<file path="config.mk">
export PLATFORM = asap7
export DESIGN_NAME = or_32_reg_flat
export DESIGN_NICKNAME = d
export VERILOG_FILES = /design/src/rtl/or_32_reg_if.sv /design/src/rtl/or_32_reg.sv /design/src/flat_wrapper.sv
export SDC_FILE = /design/constraint.sdc
export NUM_CORES = 1
export LEC_CHECK = 0
export CORE_MARGIN = 0.75
export CORE_UTILIZATION = 65
export CORNER = BC
export CTS_BUF_LIST = BUFx8_ASAP7_75t_R
export DETAILED_ROUTE_END_ITERATION = 16
export DONT_BUFFER_PORTS = 1
export GPL_ROUTABILITY_DRIVEN = 0
export PLACE_DENSITY = 0.84
export SLEW_MARGIN = 20
export SYNTH_ARGS = -nofsm -noshare
export SYNTH_HDL_FRONTEND = slang
export SYNTH_SLANG_ARGS = --single-unit
</file>
<file path="constraint.sdc">
# times in ps, capacitances in fF
create_clock -name clock -period 250 [get_ports clock]
set_clock_uncertainty 20 [all_clocks]
set_input_delay 12.5 -clock clock [delete_from_list [all_inputs] [get_ports clock]]
set_output_delay 12.5 -clock clock [all_outputs]
set_load 3 [all_outputs]
</file>
<file path="src/rtl/or_32_reg_if.sv">
`default_nettype none
// +--------------------------------------------------------------------------+
// | Module   : or_32_reg_if                                                  |
// | Purpose  : Operand/result bundle for the or_32_reg bitwise-OR unit.      |
// | Signals  : a, b        - operands (WIDTH bits)                           |
// |            in_valid    - a/b carry a valid operation this cycle          |
// |            data_result - combinational a | b                             |
// |            result_q    - registered a | b of the last accepted op        |
// |            out_valid   - one-cycle strobe: result_q is new this cycle    |
// |            zero_q      - registered NOR-reduce of a | b (flags build)    |
// |            ones_q      - registered AND-reduce of a | b (flags build)    |
// | Macro    : OR_32_REG_FLAGS_EN adds zero_q / ones_q.                      |
// | Modports : master (operand producer), slave (the OR unit).               |
// | Revision : 1.0 - initial release                                         |
// +--------------------------------------------------------------------------+
interface or_32_reg_if #(
  parameter int WIDTH = 32
);

  logic [WIDTH-1:0] a;
  logic [WIDTH-1:0] b;
  logic             in_valid;
  logic [WIDTH-1:0] data_result;
  logic [WIDTH-1:0] result_q;
  logic             out_valid;
`ifdef OR_32_REG_FLAGS_EN
  logic             zero_q;
  logic             ones_q;
`endif

`ifdef OR_32_REG_FLAGS_EN
  modport master (
    output a,
    output b,
    output in_valid,
    input  data_result,
    input  result_q,
    input  out_valid,
    input  zero_q,
    input  ones_q
  );

  modport slave (
    input  a,
    input  b,
    input  in_valid,
    output data_result,
    output result_q,
    output out_valid,
    output zero_q,
    output ones_q
  );
`else
  modport master (
    output a,
    output b,
    output in_valid,
    input  data_result,
    input  result_q,
    input  out_valid
  );

  modport slave (
    input  a,
    input  b,
    input  in_valid,
    output data_result,
    output result_q,
    output out_valid
  );
`endif

endinterface
`default_nettype wire

</file>
<file path="src/rtl/or_32_reg.sv">
`default_nettype none
// +--------------------------------------------------------------------------+
// | Module   : or_32_reg                                                     |
// | Purpose  : WIDTH-bit bitwise OR with a combinational result and a        |
// |            one-cycle registered copy plus valid strobe for pipelines.    |
// | Ports    : clock  - system clock, rising edge                            |
// |            resetn - synchronous reset, active low                        |
// |            bus    - or_32_reg_if.slave (a, b, in_valid, data_result,     |
// |                     result_q, out_valid [, zero_q, ones_q])              |
// | Macro    : OR_32_REG_FLAGS_EN - adds registered zero_q / ones_q flags.   |
// | Revision : 1.0 - initial release                                         |
// +--------------------------------------------------------------------------+
module or_32_reg #(
  parameter int WIDTH = 32
) (
  input  wire logic    clock,
  input  wire logic    resetn,
  or_32_reg_if.slave   bus
);

  logic [WIDTH-1:0] w_or;
  logic [WIDTH-1:0] r_result_q;
  logic             r_out_valid;

  // Zero-latency path; no clock or reset involvement so X/Z follow plain OR.
  assign w_or            = bus.a | bus.b;
  assign bus.data_result = w_or;

  // Result register only loads on accepted ops; out_valid is a pulse, so it
  // clears on any edge without in_valid. Reset dominates in_valid.
  always_ff @(posedge clock) begin
    if (!resetn) begin
      r_result_q  <= '0;
      r_out_valid <= 1'b0;
    end else begin
      r_out_valid <= bus.in_valid;
      if (bus.in_valid) begin
        r_result_q <= w_or;
      end
    end
  end

  assign bus.result_q  = r_result_q;
  assign bus.out_valid = r_out_valid;

`ifdef OR_32_REG_FLAGS_EN
  logic r_zero_q;
  logic r_ones_q;

  // Flags track result_q exactly; reset values describe a zero result.
  always_ff @(posedge clock) begin
    if (!resetn) begin
      r_zero_q <= 1'b1;
      r_ones_q <= 1'b0;
    end else if (bus.in_valid) begin
      r_zero_q <= ~(|w_or);
      r_ones_q <= &w_or;
    end
  end

  assign bus.zero_q = r_zero_q;
  assign bus.ones_q = r_ones_q;
`endif

endmodule
`default_nettype wire

</file>
<file path="src/flat_wrapper.sv">
// flat-port wrapper written by rule: the top's interface ports become plain ports
module or_32_reg_flat 
#(
  parameter int WIDTH = 32
)
  (clock, resetn, bus_a, bus_b, bus_in_valid, bus_data_result, bus_result_q, bus_out_valid);
  or_32_reg_if #(.WIDTH(WIDTH)) bus_i ();
  input  wire logic clock;
  input  wire logic resetn;
  input wire logic [$bits(bus_i.a)-1:0] bus_a;
  input wire logic [$bits(bus_i.b)-1:0] bus_b;
  input wire logic [$bits(bus_i.in_valid)-1:0] bus_in_valid;
  output wire logic [$bits(bus_i.data_result)-1:0] bus_data_result;
  output wire logic [$bits(bus_i.result_q)-1:0] bus_result_q;
  output wire logic [$bits(bus_i.out_valid)-1:0] bus_out_valid;
  assign bus_i.a = bus_a;
  assign bus_i.b = bus_b;
  assign bus_i.in_valid = bus_in_valid;
  assign bus_data_result = bus_i.data_result;
  assign bus_result_q = bus_i.result_q;
  assign bus_out_valid = bus_i.out_valid;
  or_32_reg #(.WIDTH(WIDTH)) u_core (.clock(clock), .resetn(resetn), .bus(bus_i));
endmodule
</file>
==> flow_summary_export.csv, run 1 <==
group,metric,value,unit
clocking,hold_buffers,99,
logic_synthesis,yosysWarnings,1,
clocking,cts.htree.levels,2,
logic_synthesis,synth_area_leader_cell,"DFFHQNx1",
clocking,cts-root-buf,"BUFx8",
run_status,stop_stage,"clock tree synthesis",
clocking,cts_setup_buffers,0,
die,rows,20,
logic_synthesis,synth_area,21.3,um^2
clocking,clock-sinks,33,
logic_synthesis,synth_most_common_cell,"OA21x2",
logic_synthesis,synth_top_cells_by_area,"DFFHQNx1, OA21x2, OR2x2, INVx1, BUFx3",
logic_synthesis,synth_xor_area_share,0,%
clocking,clockBufferDepth,2,
placement,io_buffers,0,
die,die_x,7.23,um
logic_synthesis,synthesis.nets,240,
clocking,postCtsResizedCells,0,
logic_synthesis,synth_compound_area_share,30.6,%
logic_synthesis,avgSynthCellArea,0.123,um^2
placement,dp.cells,204,
logic_synthesis,synthAdderAreaFrac,0,%
logic_synthesis,yosysTopAreaCellShare,45.1,%
die,io_pins,132,
run_status,error,"[ERROR DPL-0033] detailed placement checks failed during check placement.",
run_status,status,"aborted with a tool error",
logic_synthesis,synthFlopType,"DFFHQNx1",
logic_synthesis,ys_ff_latch,33,
logic_synthesis,async_reset_ff_share,0,%
logic_synthesis,syn_inst,173,
placement,hpwl,308,um
logic_synthesis,synth_comb_area_leader,"compound AO/OA/AOI/OAI gates",
logic_synthesis,synth_cell_types,6,
logic_synthesis,synth_commonest_cells,"OA21x2, INVx1, DFFHQNx1",
clocking,cts_buffers,5,
die,initial_core_util,69.6,%
die,die-height,7.23,um
logic_synthesis,synth-simple-area-share,13.5,%
logic_synthesis,ys_seq_area_share,45.1,%
[logic make-up after synthesis]
kind of cell / Yosys count
AOI/OAI and AO/OA: 64
buffers and inverters: 43
DFF: 33
and+or+nand+nor: 33
[per-stage QoR]
stage / hold slack, ps / setup slack, ps / cell area [um^2]
global placement: -2.51 / 101 / 21.7
detailed placement: -2.15 / 98.0 / 21.7
floorplan: 3.10 / 134 / 21.3
==> inputs of run 2 (changes only) <==
- CORE_AREA: not set -> 0.8 0.8 8.9 9.1
- CORE_MARGIN: 0.75 -> not set
- CORE_UTILIZATION: 65 -> not set
- CTS_BUF_LIST: BUFx8_ASAP7_75t_R -> not set
- DIE_AREA: not set -> 0 0 9.7 9.9
- PLACE_DENSITY: 0.84 -> not set
- PLACE_DENSITY_LB_ADDON: not set -> 0.15
==> run 2 against run 1 <==
- synthesized area did not move
- synthesized cell count did not move
- the run now ends clean
==> flow_summary_export.csv, run 2 <==
group,metric,value,unit
worst_setup_path,crit_arrival,140,ps
logic_synthesis,synthesis.nets,240,
route,postRouteWirelength,520,um
route,drt_iter0_markers,4,
clocking,clock_latency,36,ps
sta,hold_slack,3.27,ps
sta,max_slew_margin,51.0,%
hold_path,hp-class,"in -> reg",
die,initial_core_util,32.7,%
die,die-height,9.90,um
die,rows,30,
route,m3_length,224,um
cells_and_area,fin_util,46.2,%
global_route,grt_usage,6.90,%
clocking,cts.htree.levels,2,
route,m4_length,64,um
worst_setup_path,critPathSlowestCell,"DFFHQNx1",
sta,fin_crit,129,ps
worst_setup_path,critPathTopFamily,"flip-flops",
worst_setup_path,critPathLaunchType,"flip-flop",
cells_and_area,layout-drive-gt1-share,75.3,%
die,die_x,9.70,um
logic_synthesis,yosysWarnings,1,
worst_setup_path,critPathCaptureType,"flip-flop",
logic_synthesis,synth_commonest_cells,"OA21x2, INVx1, DFFHQNx1",
clocking,clock-sinks,33,
placement,dp.cells,224,
cells_and_area,nets,337,
placement,dpl_worst_slack,88.6,ps
worst_setup_path,critical-path-max-stage-delay,37,ps
route,route.detailed.drc,0,
sta,tns,0,ps
sta,hold_viol,0,
power_and_ir_drop,vdd_drop_max,3370,uV
worst_setup_path,crit_chain,"INVx1 -> OA21x2 -> OA21x2 -> BUFx2",
sta,timing.final.ws_setup,121,ps
cells_and_area,largest_reg_flops,32,
sta,worst_slew_pin_slew,157,ps
route,drt-wirelength-per-cell,1.57,um
logic_synthesis,synth_top_cells_by_area,"DFFHQNx1, OA21x2, OR2x2, INVx1, BUFx3",
logic_synthesis,yosysTopAreaCellShare,45.1,%
route,dr.pass1.iters,2,
power_and_ir_drop,power.density,15100,nW/um^2
worst_setup_path,cp.required,262,ps
die,core_area,65.2,um^2
power_and_ir_drop,p_leak,18.8,nW
logic_synthesis,synth_most_common_cell,"OA21x2",
route,vias,1839,
sta,maxSlewViolCount,0,
cells_and_area,final_common_cell,"BUFx2",
placement,io_buffers,0,
worst_setup_path,critPathMaxFanout,2,
global_route,grt_max_degree,34,
logic_synthesis,ys_seq_area_share,45.1,%
global_route,overflow,0,
cells_and_area,mostFrequentLayoutCells,"BUFx2, OA21x2, INVx1, DFFHQNx1, OR2x2",
route,antenna_left,0,
logic_synthesis,synthFlopType,"DFFHQNx1",
clocking,cts-root-buf,"BUFx2",
clocking,cts_tree,"done",
clocking,clockBufferDepth,2,
route,viasPerCell,5.56,
logic_synthesis,syn_inst,173,
route,m2_length,171,um
clocking,postCtsResizedCells,0,
cells_and_area,antenna-diode-count,0,
die,dieArea,96.0,um^2
cells_and_area,final_area,30.1,um^2
run,maxCapViolations,0,
sta,post-route-period-util,51.4,%
global_route,grt_first_pass_wirelength,861,um
sta,fmax,7780,MHz
logic_synthesis,avgSynthCellArea,0.123,um^2
die,io_pins,132,
placement,hpwl,339,um
logic_synthesis,ys_ff_latch,33,
cells_and_area,layout.cells.non_filler,331,
sta,setup_violations,0,
clocking,cts_buffers,5,
clocking,clk_pin_slew,21,ps
logic_synthesis,async_reset_ff_share,0,%
logic_synthesis,synth_area,21.3,um^2
worst_setup_path,crit_type,"reg -> reg",
power_and_ir_drop,power,0.455,mW
placement,placed_cell_area,22.3,um^2
logic_synthesis,synth_cell_types,6,
cells_and_area,area_growth,41.1,%
global_route,grt_pass1_vias,2098,
logic_synthesis,synth_area_leader_cell,"DFFHQNx1",
worst_setup_path,crit_buf_inv,2,
sta,rsz0062_at_grt,"false",
run_status,status,"completed",
worst_setup_path,worst_path_most_repeated_cell,"OA21x2",
-- run 2: cell counts after synthesis --
No cell type changed its count.
-- run 2: worst min-delay path, cell delays in order --
cell	delay [ps]
OR2x2	19
BUFx2	15
OA21x2	15
BUFx2	12
-- run 2: routing by layer --
layer / share of wire [%] / up-vias / track usage, %
M1: - / 733 / -
M7: 0 / - / 0
M3: 43 / 160 / 14.0
M5: 12 / 0 / 3.95
M2: 33 / 869 / 12.1
M4: 12 / 77 / 3.97
M6: 0 / 0 / 0
-- run 2: logic make-up after synthesis --
kind of cell	Yosys count	share of synthesized area, %
compound gates	64	30.6
buf+inv	43	10.7
flops	33	45.1
simple gates	33	13.5
-- run 2: where the power goes --
group / total, mW / internal (mW) / switching (mW)
registers: 0.216 / 0.212 / 0.00406
logic: 0.132 / 0.0690 / 0.0632
clock network: 0.106 / 0.0421 / 0.0642
total: 0.455 / 0.323 / 0.131
-- run 2: final timing paths --
check	startpoint	end	slack, ps	cells past startpoint
max	u_core.bus.result_q[4]	u_core.bus.result_q[4]	121	4
min	bus_a[31]	u_core.bus.result_q[31]	3	4
max reg2reg	u_core.bus.result_q[4]	u_core.bus.result_q[4]	121	4
min reg2reg	u_core.bus.result_q[29]	u_core.bus.result_q[29]	59	4
-- run 2: final cells by class --
cell class | count | area [um^2]
clock buffer | 8 | 0.583
sequential | 33 | 9.62
tap | 60 | 1.75
timing repair buffer | 99 | 7.22
multi-input combinational | 97 | 9.42
inverter | 34 | 1.49
fill | 363 | 35.1
-- run 2: repair_timing --
item / 4_1_cts / 5_1_grt
endpoints found under the hold margin: 33 / 0
setup buffers: 0 / 0
hold buffers: 99 / 0
(Power assumes the default switching activity.)
==> inputs of run 3 (changes only) <==
- clock period: 250 -> 110 ps (I/O delays scaled with it)
==> run 3 against run 2 <==
- the flow now finishes with violations (setup timing)
- non-clock buffer count increased by 85
- combinational power increased to 3.4 times the previous value
- clock power increased to 3.0 times the previous value
- via count increased by 24%
- hold slack improved by 1.7 ps
- cell area increased by 32%
- utilization increased by 15 points
- die area unchanged
==> flow_summary_export.csv, run 3 (synthesis results as in run 2) <==
group,metric,value,unit
cells_and_area,layout-drive-gt1-share,90.4,%
die,dieArea,96.0,um^2
global_route,grtUsagem3,17.7,%
sta,timing.final.ws_setup,-17.5,ps
worst_setup_path,critPathMaxFanout,2,
global_route,overflow,0,
hold_path,min_to,"u_core.bus.result_q[29]",
route,antenna_left,0,
worst_setup_path,crit_arrival,102,ps
die,die-height,9.90,um
route,viasPerCell,5.47,
sta,worst_slew_pin_slew,96.9,ps
sta,rsz0062_at_grt,"true",
route,route.detailed.drc,0,
global_route,grt_max_degree,35,
global_route,grt_use_m2,13.8,%
clocking,cts-root-buf,"BUFx2",
global_route,grt_use_m4,4.34,%
cells_and_area,final_area,39.7,um^2
global_route,grt_usage,8.11,%
die,initial_core_util,32.7,%
hold_path,hp-class,"in -> reg",
clocking,cts_tree,"done",
global_route,grt_first_pass_wirelength,1010,um
die,rows,30,
sta,setup_violations,58,
die,core_area,65.2,um^2
clocking,clk_pin_slew,23,ps
hold_path,worst_hold_path.num_cells,3,
route,drt_iter0_markers,3,
placement,io_buffers,0,
power_and_ir_drop,vdd_drop_max,7010,uV
route,drt-wirelength-per-cell,1.60,um
sta,hold_viol,0,
cells_and_area,final_common_cell,"BUFx2",
global_route,grt_pass1_vias,2277,
clocking,clock-sinks,33,
worst_setup_path,critPathLaunchType,"flip-flop",
sta,post-route-period-util,116,%
sta,fin_crit,128,ps
worst_setup_path,r2r_setup_slack,-9,ps
placement,hpwl,388,um
clocking,cts.htree.levels,2,
worst_setup_path,critPathCaptureType,"output port",
route,postRouteWirelength,666,um
clocking,clock_latency,38,ps
run_status,violations,"setup timing",
die,die_x,9.70,um
cells_and_area,mostFrequentLayoutCells,"BUFx2, OA21x2, INVx2, BUFx6f, DFFHQNx1",
clocking,clockBufferDepth,2,
sta,fmax,7840,MHz
worst_setup_path,crit_type,"reg -> out",
die,io_pins,132,
power_and_ir_drop,p_leak,27.2,nW
clocking,cts_buffers,5,
route,dr.pass1.iters,4,
cells_and_area,largest_reg_flops,32,
run,maxCapViolations,0,
global_route,top_usage_layer,"M3",
worst_setup_path,r2r-end,"u_core.bus.result_q[23]",
route,vias,2276,
worst_setup_path,r2r_cells,4,
hold_path,hp-start,"resetn",
sta,maxSlewViolCount,0,
worst_setup_path,cp.required,85,ps
sta,max_slew_margin,69.7,%
worst_setup_path,r2r-start,"u_core.bus.result_q[23]",
power_and_ir_drop,power.density,31800,nW/um^2
run_status,status,"finished with violations",
worst_setup_path,crit_buf_inv,2,
worst_setup_path,critPathSlowestCell,"DFFHQNx1",
cells_and_area,fin_util,60.9,%
worst_setup_path,crit_chain,"INVx2 -> BUFx6f",
worst_setup_path,critPathTopFamily,"flip-flops",
cells_and_area,area_growth,86.3,%
worst_setup_path,critical-path-max-stage-delay,42,ps
cells_and_area,nets,422,
placement,placed_cell_area,25.8,um^2
cells_and_area,antenna-diode-count,0,
## run 3: cell count changes in the layout (fill, tap and decap cells not counted)
cell    change
BUFx3      +20
BUFx6f     +33
BUFx4f      +2
INVx1      -33
BUFx2      +29
INVx2      +33
BUFx12      +1
## run 3: metal layers
layer | vias to the layer above | routed length, um
M3 | 177 | 334
M1 | 903 | -
M7 | - | 0
M5 | 0 | 47
M6 | 0 | 0
M2 | 1125 | 220
M4 | 71 | 64
## run 3: area by class of cell
| cell class | count | area (um^2) |
|---|---|---|
| Fill cell | 307 | 25.5 |
| Inverter | 34 | 1.97 |
| Sequential cell | 33 | 9.62 |
| Multi-Input combinational cell | 97 | 9.42 |
| Timing Repair Buffer | 184 | 16.1 |
| Clock buffer | 8 | 0.831 |
| Tap cell | 60 | 1.75 |
## run 3: worst max-delay path by stage
stage / startpoint / to / slack (ps) / cells past startpoint
floorplan: u_core.bus.result_q[0] / u_core.bus.result_q[0] / -2 / 3
global placement: u_core.bus.result_q[15] / u_core.bus.result_q[15] / 3 / 3
detailed placement: u_core.bus.result_q[24] / u_core.bus.result_q[24] / 2 / 3
CTS: u_core.bus.result_q[25] / bus_result_q[25] / -17 / 2
global route: u_core.bus.result_q[15] / bus_result_q[15] / -23 / 2
finish: u_core.bus.result_q[13] / bus_result_q[13] / -18 / 2
## run 3: stage by stage
stage	setup slack [ps]	cells	TNS (ps)	power (mW)	hold WS, ps
finish	-17.5	416	-669	1.26	5.00
global route	-22.8	416	-871	1.30	3.31
CTS	-17.5	379	-620	1.23	-17.0
detailed placement	1.73	258	0	0.770	-7.67
global placement	2.60	258	0	0.769	-7.30
floorplan	-1.69	173	-54.0	0.722	-3.90
## run 3: report_power, final
part / total, mW / switching [mW] / internal (mW)
logic: 0.443 / 0.175 / 0.268
registers: 0.499 / 0.0176 / 0.481
clock network: 0.321 / 0.156 / 0.166
total: 1.26 / 0.348 / 0.916
## run 3: worst register-to-register path: cells and delay by family, from the launching register on
| family | cells | stage delay [ps] |
|---|---|---|
| flip-flops | 1 | 41 |
| buffers and inverters | 2 | 23 |
| AO/OA/AOI/OAI | 2 | 30 |
## run 3: repair_timing
action,4_1_cts,5_1_grt
hold endpoints to repair,33,15
setup endpoints to repair,33,46
pin swaps,0,0
hold buffers,101,30
gates resized for setup,33,0
setup buffers,12,7
==> inputs of run 4 (changes only) <==
- clock period: 110 -> 130 ps (I/O delays scaled with it)
==> run 4 against run 3 <==
- the flow now finishes without violations
- hold slack gained 2.4 ps
- non-clock buffer count shrank 6
- sequential cell count is the same
- die area is the same
- first-iteration DRC count is the same
- via count shrank 2.7%
- critical path type unchanged
- largest power group unchanged
==> flow_summary_export.csv, run 4 (synthesis results as in run 2) <==
group,metric,value,unit
clocking,clock_latency,36,ps
sta,fin_crit,127,ps
route,m2_length,197,um
sta,timing.final.ws_setup,2.79,ps
cells_and_area,largest_reg_flops,32,
route,drt_iter0_markers,3,
die,die_x,9.70,um
route,postRouteWirelength,608,um
worst_setup_path,cp.required,104,ps
clocking,cts.htree.levels,2,
worst_setup_path,critPathSlowestCell,"DFFHQNx1",
run_status,status,"completed",
clocking,clk_pin_slew,21,ps
route,m3_length,293,um
cells_and_area,area_growth,71.3,%
clocking,clock-sinks,33,
die,io_pins,132,
route,drt-wirelength-per-cell,1.48,um
cells_and_area,antenna-diode-count,0,
route,m4_length,66,um
power_and_ir_drop,vdd_drop_max,4520,uV
cells_and_area,final_area,36.5,um^2
sta,max_slew_margin,70.8,%
route,vias,2215,
die,die-height,9.90,um
placement,io_buffers,0,
worst_setup_path,crit_arrival,101,ps
run,maxCapViolations,0,
cells_and_area,fillers,351,
cells_and_area,layout-drive-gt1-share,80.9,%
global_route,grt_max_degree,35,
global_route,grt_first_pass_wirelength,897,um
placement,dpl_worst_slack,21.8,ps
global_route,grt_usage,7.08,%
sta,tns,0,ps
sta,maxSlewViolCount,0,
clocking,clockBufferDepth,2,
sta,hold_viol,0,
sta,post-route-period-util,97.9,%
worst_setup_path,critPathMaxFanout,2,
sta,fmax,7860,MHz
route,route.detailed.drc,0,
clocking,cts-root-buf,"BUFx2",
cells_and_area,nets,416,
die,core_area,65.2,um^2
route,antenna_left,0,
power_and_ir_drop,p_leak,23.5,nW
route,dr.pass1.iters,2,
die,dieArea,96.0,um^2
placement,hpwl,362,um
power_and_ir_drop,power.density,26100,nW/um^2
worst_setup_path,critPathLaunchType,"flip-flop",
sta,worst_slew_pin_slew,93.4,ps
sta,rsz0062_at_grt,"true",
clocking,cts_buffers,5,
sta,setup_violations,0,
worst_setup_path,critical-path-max-stage-delay,39,ps
global_route,grt_pass1_vias,2207,
sta,hold_slack,7.42,ps
worst_setup_path,crit_chain,"INVx1 -> BUFx3",
hold_path,hp-class,"in -> reg",
worst_setup_path,critPathTopFamily,"flip-flops",
global_route,overflow,0,
worst_setup_path,crit_type,"reg -> out",
die,rows,30,
cells_and_area,final_common_cell,"BUFx2",
worst_setup_path,critPathCaptureType,"output port",
die,initial_core_util,32.7,%
worst_setup_path,crit_buf_inv,2,
placement,placed_cell_area,25.3,um^2
clocking,cts_tree,"done",
route,viasPerCell,5.40,
cells_and_area,mostFrequentLayoutCells,"BUFx2, OA21x2, BUFx3, INVx1, DFFHQNx1",
-- run 4: changes by cell type in the layout (fill, tap and decap cells not counted) --
cell and change:
BUFx12 -1, BUFx3 +26, BUFx4f -2, INVx2 -33, BUFx2 +4, INVx1 +33
BUFx6f -33
-- run 4: layout make-up --
class                      count  area [um^2]  area share, %
inverter                      34         1.49           4.07
timing repair buffer         178         13.6           37.4
multi-input combinational     97         9.42           25.8
tap                           60         1.75           4.79
sequential                    33         9.62           26.4
clock buffer                   8        0.583           1.60
-- run 4: path summary, 6_finish.rpt --
path | from | depth (start not counted) | to | slack, ps
hold / removal | resetn | 3 | u_core.bus.result_q[10] | 7
hold reg to reg | u_core.bus.result_q[13] | 3 | u_core.bus.result_q[13] | 37
setup reg to reg | u_core.bus.result_q[8] | 4 | u_core.bus.result_q[8] | 13
setup / recovery | u_core.bus.result_q[21] | 2 | bus_result_q[21] | 3
-- run 4: per-stage QoR --
stage                     total power [mW]  utilization (%)  instances
after floorplan                      0.603                -        173
after global placement               0.641             38.9        259
after detailed placement             0.643             38.9        259
after CTS                            0.923             51.1        368
after global routing                 0.981             56.0        410
final                                0.951             56.0        410
-- run 4: per-layer routing --
| layer | part of all wire (%) | track usage [%] |
|---|---|---|
| M2 | 32 | 12.4 |
| M3 | 48 | 14.5 |
| M4 | 11 | 3.81 |
| M5 | 8.4 | 4.03 |
| M6 | 0 | 0 |
| M7 | 0 | 0 |
-- run 4: report_power, final --
group	internal, mW	total, mW	switching [mW]
clock network	0.0811	0.203	0.122
registers	0.408	0.416	0.00813
logic	0.194	0.332	0.139
total	0.682	0.951	0.269
-- run 4: repair_timing --
action / 4_1_cts / 5_1_grt
hold buffers: 101 / 32
gates resized for setup: 0 / 1
endpoints found under the setup margin: 0 / 34
hold endpoints to repair: 33 / 30
setup buffers: 0 / 10
-- run 4: worst register-to-register path: stages (launching register included) --
cell and delay [ps]:
DFFHQNx1 38, INVx1 10, OA21x2 16, OA21x2 16, BUFx2 13
